===== src/rtl/ceyloniac_ctrl_pkg.sv =====
// rtl/ceyloniac_ctrl_pkg.sv - state encodings, opcodes and mux/ALU codes for the multicycle controller
package ceyloniac_ctrl_pkg;

  typedef enum logic [3:0] {
    S_IDLE    = 4'd0,
    S_FETCH   = 4'd1,
    S_DECODE  = 4'd2,
    S_MEMADR  = 4'd3,
    S_MEMRD   = 4'd4,
    S_MEMWB   = 4'd5,
    S_MEMWR   = 4'd6,
    S_EXECUTE = 4'd7,
    S_ALUWB   = 4'd8,
    S_BRANCH  = 4'd9,
    S_ADDIEX  = 4'd10,
    S_ADDIWB  = 4'd11,
    S_JUMP    = 4'd12,
    S_ILLEGAL = 4'd13
  } state_t;

  localparam logic [5:0] OP_RTYPE = 6'b000000;
  localparam logic [5:0] OP_J     = 6'b000010;
  localparam logic [5:0] OP_BEQ   = 6'b000100;
  localparam logic [5:0] OP_ADDI  = 6'b001000;
  localparam logic [5:0] OP_LW    = 6'b100011;
  localparam logic [5:0] OP_SW    = 6'b101011;

  localparam logic [1:0] SRCB_REG     = 2'b00;
  localparam logic [1:0] SRCB_FOUR    = 2'b01;
  localparam logic [1:0] SRCB_IMM     = 2'b10;
  localparam logic [1:0] SRCB_IMM_SH2 = 2'b11;

  localparam logic [1:0] ALU_ADD   = 2'b00;
  localparam logic [1:0] ALU_SUB   = 2'b01;
  localparam logic [1:0] ALU_FUNCT = 2'b10;

  localparam logic [1:0] PC_ALU    = 2'b00;
  localparam logic [1:0] PC_ALUOUT = 2'b01;
  localparam logic [1:0] PC_JUMP   = 2'b10;

endpackage


===== src/rtl/ceyloniac_ctrl_next_state.sv =====
// rtl/ceyloniac_ctrl_next_state.sv - combinational next-state logic of the multicycle controller
module ceyloniac_ctrl_next_state
  import ceyloniac_ctrl_pkg::*;
#(
  parameter int OPCODE_WIDTH = 6
) (
  input  state_t                  state,
  input  logic [OPCODE_WIDTH-1:0] opcode,
  input  logic                    mem_ready,
  output state_t                  next_state
);

  // Opcode is only looked at in DECODE and MEMADR; memory states wait on mem_ready
  always_comb begin
    next_state = S_IDLE;
    case (state)
      S_IDLE:    next_state = S_FETCH;
      S_FETCH:   next_state = mem_ready ? S_DECODE : S_FETCH;
      S_DECODE: begin
        if (opcode == OPCODE_WIDTH'(OP_LW) || opcode == OPCODE_WIDTH'(OP_SW))
          next_state = S_MEMADR;
        else if (opcode == OPCODE_WIDTH'(OP_RTYPE))
          next_state = S_EXECUTE;
        else if (opcode == OPCODE_WIDTH'(OP_BEQ))
          next_state = S_BRANCH;
        else if (opcode == OPCODE_WIDTH'(OP_ADDI))
          next_state = S_ADDIEX;
        else if (opcode == OPCODE_WIDTH'(OP_J))
          next_state = S_JUMP;
        else
          next_state = S_ILLEGAL;
      end
      S_MEMADR:  next_state = (opcode == OPCODE_WIDTH'(OP_LW)) ? S_MEMRD : S_MEMWR;
      S_MEMRD:   next_state = mem_ready ? S_MEMWB : S_MEMRD;
      S_MEMWB:   next_state = S_FETCH;
      S_MEMWR:   next_state = mem_ready ? S_FETCH : S_MEMWR;
      S_EXECUTE: next_state = S_ALUWB;
      S_ALUWB:   next_state = S_FETCH;
      S_BRANCH:  next_state = S_FETCH;
      S_ADDIEX:  next_state = S_ADDIWB;
      S_ADDIWB:  next_state = S_FETCH;
      S_JUMP:    next_state = S_FETCH;
      S_ILLEGAL: next_state = S_FETCH;
      default:   next_state = S_IDLE;
    endcase
  end

endmodule


===== src/rtl/ceyloniac_multicycle_control_unit.sv =====
// rtl/ceyloniac_multicycle_control_unit.sv - Moore main controller for the multicycle MIPS-subset core
module ceyloniac_multicycle_control_unit
  import ceyloniac_ctrl_pkg::*;
#(
  parameter int OPCODE_WIDTH = 6,
  parameter int STATE_WIDTH  = 4
) (
  input  logic                    clk,
  input  logic                    rst_n,
  input  logic [OPCODE_WIDTH-1:0] opcode,
  input  logic                    zero,
  input  logic                    mem_ready,
  output logic                    mem_req,
  output logic                    mem_write,
  output logic                    iord,
  output logic                    ir_write,
  output logic                    pc_write,
  output logic                    reg_write,
  output logic                    reg_dst,
  output logic                    mem_to_reg,
  output logic                    alu_src_a,
  output logic [1:0]              alu_src_b,
  output logic [1:0]              alu_op,
  output logic [1:0]              pc_src,
  output logic                    illegal_op,
  output logic [STATE_WIDTH-1:0]  state_dbg
);

  state_t state;
  state_t next_state;

  ceyloniac_ctrl_next_state #(
    .OPCODE_WIDTH (OPCODE_WIDTH)
  ) u_next_state (
    .state      (state),
    .opcode     (opcode),
    .mem_ready  (mem_ready),
    .next_state (next_state)
  );

  // State register; reset drops straight to IDLE so no write enable survives
  always_ff @(posedge clk or negedge rst_n) begin
    if (!rst_n) state <= S_IDLE;
    else        state <= next_state;
  end

  assign state_dbg = STATE_WIDTH'(state);

  // Moore decode; only the FETCH IR/PC loads look at mem_ready so they fire once per fetch
  always_comb begin
    mem_req    = 1'b0;
    mem_write  = 1'b0;
    iord       = 1'b0;
    ir_write   = 1'b0;
    pc_write   = 1'b0;
    reg_write  = 1'b0;
    reg_dst    = 1'b0;
    mem_to_reg = 1'b0;
    alu_src_a  = 1'b0;
    alu_src_b  = SRCB_REG;
    alu_op     = ALU_ADD;
    pc_src     = PC_ALU;
    illegal_op = 1'b0;
    case (state)
      S_FETCH: begin
        mem_req   = 1'b1;
        alu_src_b = SRCB_FOUR;
        ir_write  = mem_ready;
        pc_write  = mem_ready;
      end
      S_DECODE:  alu_src_b = SRCB_IMM_SH2;
      S_MEMADR: begin
        alu_src_a = 1'b1;
        alu_src_b = SRCB_IMM;
      end
      S_MEMRD: begin
        mem_req = 1'b1;
        iord    = 1'b1;
      end
      S_MEMWB: begin
        reg_write  = 1'b1;
        mem_to_reg = 1'b1;
      end
      S_MEMWR: begin
        mem_req   = 1'b1;
        mem_write = 1'b1;
        iord      = 1'b1;
      end
      S_EXECUTE: begin
        alu_src_a = 1'b1;
        alu_op    = ALU_FUNCT;
      end
      S_ALUWB: begin
        reg_write = 1'b1;
        reg_dst   = 1'b1;
      end
      S_BRANCH: begin
        alu_src_a = 1'b1;
        alu_op    = ALU_SUB;
        pc_src    = PC_ALUOUT;
        pc_write  = zero;
      end
      S_ADDIEX: begin
        alu_src_a = 1'b1;
        alu_src_b = SRCB_IMM;
      end
      S_ADDIWB:  reg_write = 1'b1;
      S_JUMP: begin
        pc_src   = PC_JUMP;
        pc_write = 1'b1;
      end
      S_ILLEGAL: illegal_op = 1'b1;
      default: ;
    endcase
  end

endmodule


===== config.mk =====
export PLATFORM = asap7
export DESIGN_NAME = ceyloniac_multicycle_control_unit
export DESIGN_NICKNAME = d
export VERILOG_FILES = /design/src/rtl/ceyloniac_ctrl_pkg.sv /design/src/rtl/ceyloniac_ctrl_next_state.sv /design/src/rtl/ceyloniac_multicycle_control_unit.sv
export SDC_FILE = /design/constraint.sdc
export NUM_CORES = 1
export LEC_CHECK = 0
export ABC_AREA = 1
export CORE_AREA = 1 1 5.5 5.7
export CORNER = BC
export CTS_CLUSTER_SIZE = 24
export DETAILED_ROUTE_END_ITERATION = 8
export DIE_AREA = 0 0 6.5 6.7
export DONT_BUFFER_PORTS = 1
export PLACE_DENSITY = 0.74
export SYNTH_ARGS = -nofsm -noshare
export SYNTH_HDL_FRONTEND = slang
export SYNTH_SLANG_ARGS = --single-unit
export TNS_END_PERCENT = 10

===== constraint.sdc =====
# times in ps, capacitances in fF
create_clock -name clk -period 229 [get_ports clk]
set_input_delay 22.9 -clock clk [delete_from_list [all_inputs] [get_ports clk]]
set_output_delay 22.9 -clock clk [all_outputs]
set_load 3 [all_outputs]

==> impl_metrics.json, run 1 <==
{
  "cts_setup_buffers": 0,
  "crit_path_frequent_cell": "NOR2x2",
  "port-buffer-count": 0,
  "fin_cells": 126,
  "synth_simple_gate_area_share_pct": 56.10,
  "clk_latency_ps": 25,
  "final.setup.tns_ps": 0,
  "grt_pass1_vias": 658,
  "netlist_area_um2": 9.564,
  "skew_ps": 1.029,
  "cts.reportedPaths.clkPinSlew_ps": 7,
  "yosysTopAreaCell": "DFFASRHQNx1",
  "yosys.cell_types.count": 24,
  "holdPathStages": 2,
  "synth_xor_area_share_pct": 0,
  "route.vias.total": 670,
  "cp_num_buf_inv": 1,
  "critical_path.cell_chain": "INVx8 > NOR2x2 > NAND2x2 > NOR2x2 > OR3x2",
  "vias_per_cell": 5.317,
  "drtIter0Drc": 23,
  "io_pins": 30,
  "switching_share_pct": 60.69,
  "synth_top_area_share_pct": 15.85,
  "synthTopCellsByArea": "DFFASRHQNx1 16%, NAND2x1 15%, NOR2x1 13%",
  "die_x_um": 6.500,
  "layout_common_cells": "16 x NAND2x1, 14 x NOR2x1, 8 x OAI21x1",
  "cts.htree.levels": 1,
  "worstPathArrival_ps": 194,
  "drt-total-wl_um": 164,
  "antenna_cells": 0,
  "worstReg2RegEnd": "state_dbg[3]",
  "drive_gt1_share_pct": 29.35,
  "clkPwrFrac_pct": 7.1,
  "syn2layout_area_growth_pct": 11.74,
  "rr_startpoint": "state_dbg[0]",
  "critPathSlowestCell": "DFFASRHQNx1",
  "cellPowerDensity_nw_per_um2": 36080,
  "syn-instance-count": 87,
  "cap_violations": 0,
  "cp.required_ps": 206,
  "cts_tree": "done",
  "ir_worst_vdd_v": 0.01074,
  "power_frac_seq_pct": 20.5,
  "yosysSeqAreaShare_pct": 15.85,
  "nets": 104,
  "finalSetupViolations": 0,
  "clockBufferDepth": 2,
  "hold_class": "in -> reg",
  "worstRegToRegCells": 6,
  "grt_setup_unrepaired": "false",
  "ant_nets": 0,
  "avgSynthCellArea_um2": 0.1099,
  "numCtsBuffers": 3,
  "finalCritPeriodShare_pct": 94.66,
  "leakagePower_nw": 6.000,
  "critPathKind": "reg -> out",
  "tightestPinTransition_ps": 76.45,
  "gp_congestion": 0.4757,
  "placed_cells": 121,
  "dp_hpwl_um": 148.3,
  "initial_core_util_pct": 47.06,
  "grt_pass1_wl_um": 274,
  "end_kind": "primary output",
  "fp.dieH_um": 6.700,
  "p_sw_uw": 234.0,
  "cp_top_family": "simple AND/OR/NAND/NOR gates",
  "p_int_uw": 151.6,
  "ys_warn_count": 1,
  "r2r_setup_slack_ps": 61,
  "synth_adder_area_share_pct": 0,
  "post_cts_resized": 0,
  "timing.fmax_mhz": 4613,
  "crit_path_start_kind": "flop",
  "track_usage_pct": 5.026,
  "wl_per_cell_um": 1.302,
  "grt_max_degree": 8,
  "drc": 0,
  "largest_reg_flops": 4,
  "period_needed_ps": 216.8,
  "final_common_cell": "NAND2x1",
  "fp.dieArea_um2": 43.55,
  "synth_seq_cells": 4,
  "fp.coreArea_um2": 20.32,
  "synth_compound_area_share_pct": 16.62,
  "first_pass_iters": 2,
  "synth_comb_area_leader": "simple AND/OR/NAND/NOR gates",
  "slowest_delay_ps": 71,
  "startpoint": "state_dbg[1]",
  "clock-sinks": 4,
  "status": "completed",
  "hold_path_startpoint": "opcode[3]",
  "hold_viol_final": 0,
  "hold_end": "state_dbg[1]",
  "grt_overflow": 0,
  "power_uw": 385.6,
  "p_comb_share_pct": 72.4,
  "rows": 17,
  "crit_path_max_fanout": 7,
  "root_buffer": "BUFx2",
  "slew_headroom_pct": 76.11,
  "drv_slew": 0
}
## logic make-up (layout without fill, tap and decap cells)
logic type             Yosys count  in the layout
and+or+nand+nor                 54             54
AOI/OAI and AO/OA               14             14
buffers and inverters           14             16
DFF                              4              4
other                            1              4
## power groups by stage
stage | registers, mW | clock network [mW] | logic (mW)
2_1_floorplan | 0.0586 | 0 | 0.296
3_3_place_gp | 0.0788 | 0 | 0.279
3_5_place_dp | 0.0796 | 0 | 0.280
4_1_cts | 0.0793 | 0.0278 | 0.282
5_1_grt | 0.0806 | 0.0285 | 0.292
6_report | 0.0791 | 0.0274 | 0.279
## how the worst max path moves through the flow
stage	end	cells after the start
2_1_floorplan	alu_src_a	5
3_3_place_gp	pc_write	5
3_5_place_dp	pc_write	5
4_1_cts	pc_write	5
5_1_grt	pc_write	5
6_report	pc_write	5
## per-stage QoR
step / area, um2 / hold slack [ps] / worst slack (ps) / utilization (%)
after global routing: 10.69 / 1.487 / 7.669 / 52.58
after global placement: 10.32 / 6.088 / 43.14 / 50.79
final: 10.69 / 1.551 / 12.22 / 52.58
after floorplan: 9.696 / 5.997 / 57.57 / -
after detailed placement: 10.32 / 6.068 / 40.05 / 50.79
after CTS: 10.69 / 1.120 / 12.35 / 52.58
## timing repair
action | CTS | global route
setup endpoints to repair | 0 | 0
hold endpoints to repair | 4 | 0
hold buffers | 2 | 0
## routing by layer
metal / global-route usage, % / wire [um]
M7: 0 / 0
M3: 10.04 / 74
M4: 2.138 / 25
M5: 3.795 / 12
M2: 8.877 / 51
M6: 0 / 0
## worst register-to-register path: cells and delay by family, from the launching register on
| kind | cells | stage delay [ps] |
|---|---|---|
| AOI/OAI and AO/OA | 1 | 12 |
| buffers and inverters | 2 | 29 |
| DFF | 1 | 68 |
| and+or+nand+nor | 3 | 45 |
## cell usage after synthesis, drive strengths merged
| library cell | instances |
|---|---|
| NOR2 | 19 |
| OR3 | 1 |
| AOI21 | 4 |
| OR2 | 1 |
| INV | 11 |
| AND4 | 1 |
| OAI21 | 8 |
| AND3 | 5 |
| NOR3 | 1 |
| BUF | 3 |
| NAND3 | 1 |
| DFFASRHQN | 4 |
| NAND2 | 18 |
| AND2 | 7 |
| AO21 | 1 |
| TIEHI | 1 |
| OA21 | 1 |
## area by class of cell
class,instances,area (um2)
well taps,34,0.9914
multi-input cells,68,6.955
tie cells,4,0.1750
inverters,11,0.6853
clock buffers,3,0.2187
repair buffers,2,0.1458
fillers,132,9.637
flip-flops and latches,4,1.516
Note: power is estimated with default switching activity, not from simulation.
==> run 2, diff against run 1 <==
- CELL_PAD_IN_SITES_DETAIL_PLACEMENT: not set -> 2
- CELL_PAD_IN_SITES_GLOBAL_PLACEMENT: not set -> 2
- CORE_AREA: 1 1 5.5 5.7 -> 1 1 6.2 6.4
- DIE_AREA: 0 0 6.5 6.7 -> 0 0 7.2 7.4
- PLACE_DENSITY: 0.74 -> 0.89
==> run 2 against run 1 <==
Effect of this change: worst hold slack about the same; sequential share of layout area is 0.15 points lower; cell count increased by 3.2%; clock-buffer cell count did not move; flip-flop and latch count unchanged; setup slack got worse by 0.10 ps; utilization fell by 12 points; non-clock buffer count unchanged; sequential power rose by 0.8%; clock power about the same; die area increased by 22%; fmax about the same; largest power group unchanged; highest routed layer unchanged.
==> impl_metrics.json, run 2 (synthesized netlist as in run 1, its figures left out) <==
{
  "end_kind": "primary output",
  "power_uw": 388.3,
  "first_pass_iters": 2,
  "finalCritPeriodShare_pct": 94.71,
  "crit_path_start_kind": "flop",
  "skew_ps": 1.170,
  "cts_tree": "done",
  "cts.htree.levels": 1,
  "holdPathStages": 2,
  "ir_worst_vdd_v": 0.009473,
  "gp_congestion": 0.4807,
  "fp.coreArea_um2": 26.32,
  "crit_path_max_fanout": 7,
  "track_usage_pct": 4.925,
  "vias_per_cell": 5.108,
  "hold_viol_final": 0,
  "grtUsagem2_pct": 7.725,
  "drt-total-wl_um": 199,
  "fp.dieH_um": 7.400,
  "clock-sinks": 4,
  "ant_nets": 0,
  "drc": 0,
  "tightestPinTransition_ps": 77.65,
  "cts.reportedPaths.clkPinSlew_ps": 7,
  "grtUsagem3_pct": 11.06,
  "dp_hpwl_um": 181.2,
  "cap_violations": 0,
  "grt_overflow": 0,
  "drtIter0Drc": 21,
  "die_x_um": 7.200,
  "route.vias.total": 664,
  "layout_common_cells": "16 x NAND2x1, 14 x NOR2x1, 8 x OAI21x1",
  "busiest_layer": "M3",
  "leakagePower_nw": 6.000,
  "worstRegToRegCells": 6,
  "grt_setup_unrepaired": "false",
  "worstPathArrival_ps": 194,
  "grt_pass1_wl_um": 326,
  "fp.dieArea_um2": 53.28,
  "nets": 104,
  "initial_core_util_pct": 36.34,
  "final.setup.tns_ps": 0,
  "largest_reg_flops": 4,
  "timing.fmax_mhz": 4611,
  "slew_headroom_pct": 75.73,
  "cp.required_ps": 206,
  "grt_max_degree": 8,
  "critPathKind": "reg -> out",
  "antenna_cells": 0,
  "port-buffer-count": 0,
  "clk_latency_ps": 25,
  "syn2layout_area_growth_pct": 12.96,
  "io_pins": 30,
  "m3_length_um": 94,
  "fillCellCount": 181,
  "final_common_cell": "NAND2x1",
  "wl_m4_um": 26,
  "wl_per_cell_um": 1.531,
  "finalSetupViolations": 0,
  "cellPowerDensity_nw_per_um2": 35940,
  "numCtsBuffers": 3,
  "status": "completed",
  "rows": 19,
  "post_cts_resized": 0,
  "period_needed_ps": 216.9,
  "grt_pass1_vias": 765,
  "root_buffer": "BUFx2",
  "grt_use_m4_pct": 2.314,
  "hold_class": "in -> reg",
  "drv_slew": 0,
  "clockBufferDepth": 2,
  "wl_m2_um": 63,
  "drive_gt1_share_pct": 29.35
}
[run 2: cell counts in the layout (fill, tap and decap cells not counted)]
Identical to the previous run, type by type.
[run 2: cell type report]
cell class	count	area [um2]	area share, %
multi-input combinational	68	6.955	64.37
tap	38	1.108	10.26
sequential	4	1.516	14.04
clock buffer	3	0.2187	2.024
inverter	11	0.6853	6.343
tie	4	0.1750	1.619
timing repair buffer	2	0.1458	1.350
[run 2: layer usage]
layer / part of all wire (%) / up-vias
M4: 13 / 15
M6: 0 / 0
M1: - / 276
M3: 47 / 40
M2: 32 / 333
M5: 7.0 / 0
M7: 0 / -
[run 2: final timing paths]
check	startpoint	endpoint	slack (ps)
min in group asynchronous	rst_n	state_dbg[2]	3
setup reg to reg	state_dbg[0]	state_dbg[2]	58
max in group asynchronous	rst_n	state_dbg[0]	215
hold / removal	opcode[3]	state_dbg[1]	2
setup / recovery	state_dbg[1]	pc_write	12
hold reg to reg	state_dbg[0]	state_dbg[0]	85
[run 2: repair_timing]
item	CTS	global route
setup buffers	0	0
hold buffers	2	0
endpoints found under the hold margin	4	0
[run 2: critical path, stage by stage, from the launching register on]
cell and delay (ps):
DFFASRHQNx1 72, INVx8 14, NOR2x2 17, NAND2x2 20, NOR2x2 14, OR3x2 30
[run 2: per-stage QoR]
stage                     area (um2)  hold WS [ps]  setup WS [ps]  util [%]  std cells
final                          10.80         1.534          12.12     41.05        130
after global routing           10.80         1.825          5.650     41.05        130
after CTS                      10.80         1.337          11.33     41.05        130
after detailed placement       10.44         6.099          38.85     39.67        125
after global placement         10.44         6.103          42.46     39.67        125
after floorplan                9.696         5.997          57.57         -         90
[run 2: power by group]
group | switching [mW] | total, mW | internal [mW]
logic | 0.189 | 0.281 | 0.0922
registers | 0.0375 | 0.0797 | 0.0423
clock network | 0.0102 | 0.0274 | 0.0172
==> run 3, diff against run 2 <==
- ABC_AREA: 1 -> 0
- CORE_AREA: 1 1 6.2 6.4 -> 1 1 6 6.2
- DIE_AREA: 0 0 7.2 7.4 -> 0 0 7 7.2
==> run 3 against run 2 <==
Effect of this change: sequential power shrank 14%; highest routed layer unchanged; largest cell class unchanged; clock power is essentially flat; fmax grew 3.7%; global-route usage grew 0.78 points.
==> impl_metrics.json, run 3 <==
{
  "dp_hpwl_um": 176.5,
  "port-buffer-count": 0,
  "yosysTopAreaCell": "DFFASRHQNx1",
  "fin_cells": 120,
  "yosysMostFrequentCell": "AND3x1",
  "synth-async-reset-ratio_pct": 100.0,
  "ys_warn_count": 1,
  "cp_top_family": "flip-flops",
  "drt-total-wl_um": 224,
  "grt_setup_unrepaired": "false",
  "cts_setup_buffers": 0,
  "cp.required_ps": 206,
  "tightestPinTransition_ps": 88.26,
  "clockBufferDepth": 2,
  "slew_headroom_pct": 72.42,
  "worstPathArrival_ps": 186,
  "cts.htree.levels": 1,
  "drive_gt1_share_pct": 36.90,
  "period_needed_ps": 209.2,
  "nets": 96,
  "grt_pass1_wl_um": 354,
  "drv_slew": 0,
  "critPathSlowestCell": "DFFASRHQNx1",
  "io_pins": 30,
  "netlist_area_um2": 8.617,
  "synth_seq_cells": 4,
  "critPathKind": "reg -> out",
  "yosys-top-cells-count": "14 x AND3x1, 6 x INVx1, 5 x AND2x2, 5 x AO21x1, 5 x OR3x1",
  "wl_per_cell_um": 1.867,
  "final.setup.tns_ps": 0,
  "hold_viol_final": 0,
  "syn2layout_area_growth_pct": 12.35,
  "fp.dieArea_um2": 50.40,
  "ys.flop_type": "DFFASRHQNx1",
  "synthTopCellsByArea": "DFFASRHQNx1 18%, AND3x1 14%, OA211x2 5.4%",
  "cellPowerDensity_nw_per_um2": 38120,
  "clock-sinks": 4,
  "pre_cts_ws_ps": 46.74,
  "skew_ps": 0.8855,
  "clk_latency_ps": 25,
  "drtIter0Drc": 35,
  "synth_top_area_share_pct": 17.60,
  "end_kind": "primary output",
  "slowest_delay_ps": 70,
  "grt_max_degree": 15,
  "die_x_um": 7,
  "post_cts_resized": 0,
  "grt_overflow": 0,
  "hold_class": "in -> async",
  "vias_per_cell": 6.392,
  "layout_common_cells": "14 x AND3x1, 6 x INVx1",
  "ir_worst_vdd_v": 0.009677,
  "first_pass_iters": 2,
  "grt_pass1_vias": 782,
  "status": "completed",
  "track_usage_pct": 5.705,
  "post-route-util_pct": 40.10,
  "crit_path_start_kind": "flop",
  "finalSetupViolations": 0,
  "cap_violations": 0,
  "drc": 0,
  "syn-instance-count": 81,
  "fp.dieH_um": 7.200,
  "final_cell_area_um2": 9.681,
  "critical_path.cell_chain": "INVx2 > AND3x2 > OR2x2",
  "antenna_cells": 0,
  "largest_reg_flops": 4,
  "initial_core_util_pct": 35.69,
  "leakagePower_nw": 5.586,
  "route.vias.total": 767,
  "yosys.cell_types.count": 28,
  "ant_nets": 0,
  "fp.coreArea_um2": 24.14,
  "cts.reportedPaths.clkPinSlew_ps": 7,
  "placed_cells": 115,
  "gp_congestion": 0.4899,
  "rows": 18,
  "root_buffer": "BUFx2",
  "avgSynthCellArea_um2": 0.1064,
  "yosysSeqAreaShare_pct": 17.60,
  "cp_num_buf_inv": 1,
  "finalCritPeriodShare_pct": 91.36,
  "postPlaceCellArea_um2": 9.317,
  "numCtsBuffers": 3,
  "crit_path_max_fanout": 12,
  "fin_ws_ps": 19.79,
  "final_common_cell": "AND3x1",
  "cts_tree": "done",
  "timing.fmax_mhz": 4780
}
==> run 3: changes by cell type in the layout (fill, tap and decap cells not counted), sizes merged, moves of 3 or more <==
cell   before  now
NAND2      18    1
AND3        5   16
NOR2       19    3
AND4        1    4
AO32        0    3
AOI21       4    0
OR3         1    5
BUF         5    8
OA211       0    4
OR4         0    4
OA21        1    4
OAI21       8    1
AO21        1    5
==> run 3: final timing paths <==
path | from | endpoint | slack [ps] | cells past startpoint
hold / removal | rst_n | state_dbg[3] | 3 | 2
hold reg to reg | state_dbg[3] | state_dbg[2] | 68 | 2
max in group asynchronous | rst_n | state_dbg[2] | 215 | 2
min in group clk | opcode[2] | state_dbg[0] | 20 | 2
setup / recovery | state_dbg[2] | reg_write | 20 | 3
setup reg to reg | state_dbg[1] | state_dbg[1] | 49 | 4
==> run 3: report_power, final <==
part	internal, mW	switching (mW)	total (mW)
Clock	0.0172	0.0104	0.0277
Sequential	0.0418	0.0269	0.0687
Combinational	0.117	0.156	0.273
==> run 3: timing repair <==
item / CTS / global route
endpoints found under the setup margin: 0 / 0
hold buffers: 2 / 0
endpoints found under the hold margin: 4 / 0
==> run 3: worst register-to-register path: cells and delay by family (launching register included) <==
family | cells | stage delay (ps)
compound gates | 1 | 21
buf+inv | 1 | 24
flops | 1 | 75
simple gates | 2 | 46
==> run 3: cell type report <==
cell class | count | area (um2)
fill | 181 | 14.46
inverter | 9 | 0.4666
clock buffer | 3 | 0.2187
multi-input combinational | 59 | 5.847
tie | 4 | 0.1750
sequential | 4 | 1.516
timing repair buffer | 5 | 0.4082
tap | 36 | 1.050
==> run 3: layer usage <==
metal | GRT usage [%] | vias up | wire (um)
M7 | 0 | - | 0
M6 | 0 | 0 | 0
M5 | 3.531 | 0 | 10
M4 | 2.459 | 14 | 26
M3 | 12.46 | 49 | 112
M2 | 9.478 | 410 | 74
M1 | - | 294 | -
==> run 3: kinds of logic after synthesis <==
kind of cell           Yosys count  synth area share, %
AND/OR/NAND/NOR                 40                43.49
AO/OA/AOI/OAI                   17                20.64
buffers and inverters           17                14.04
flip-flops                       4                17.60
XOR/XNOR                         2                3.723
other                            1               0.5076
==> run 3: per-stage QoR <==
stage                     power, mW  hold WS (ps)
after floorplan              0.3304         5.997
after global placement       0.3393         6.080
after detailed placement     0.3431         6.060
after CTS                    0.3727         2.686
after global routing         0.3838         3.446
final                        0.3690         2.939
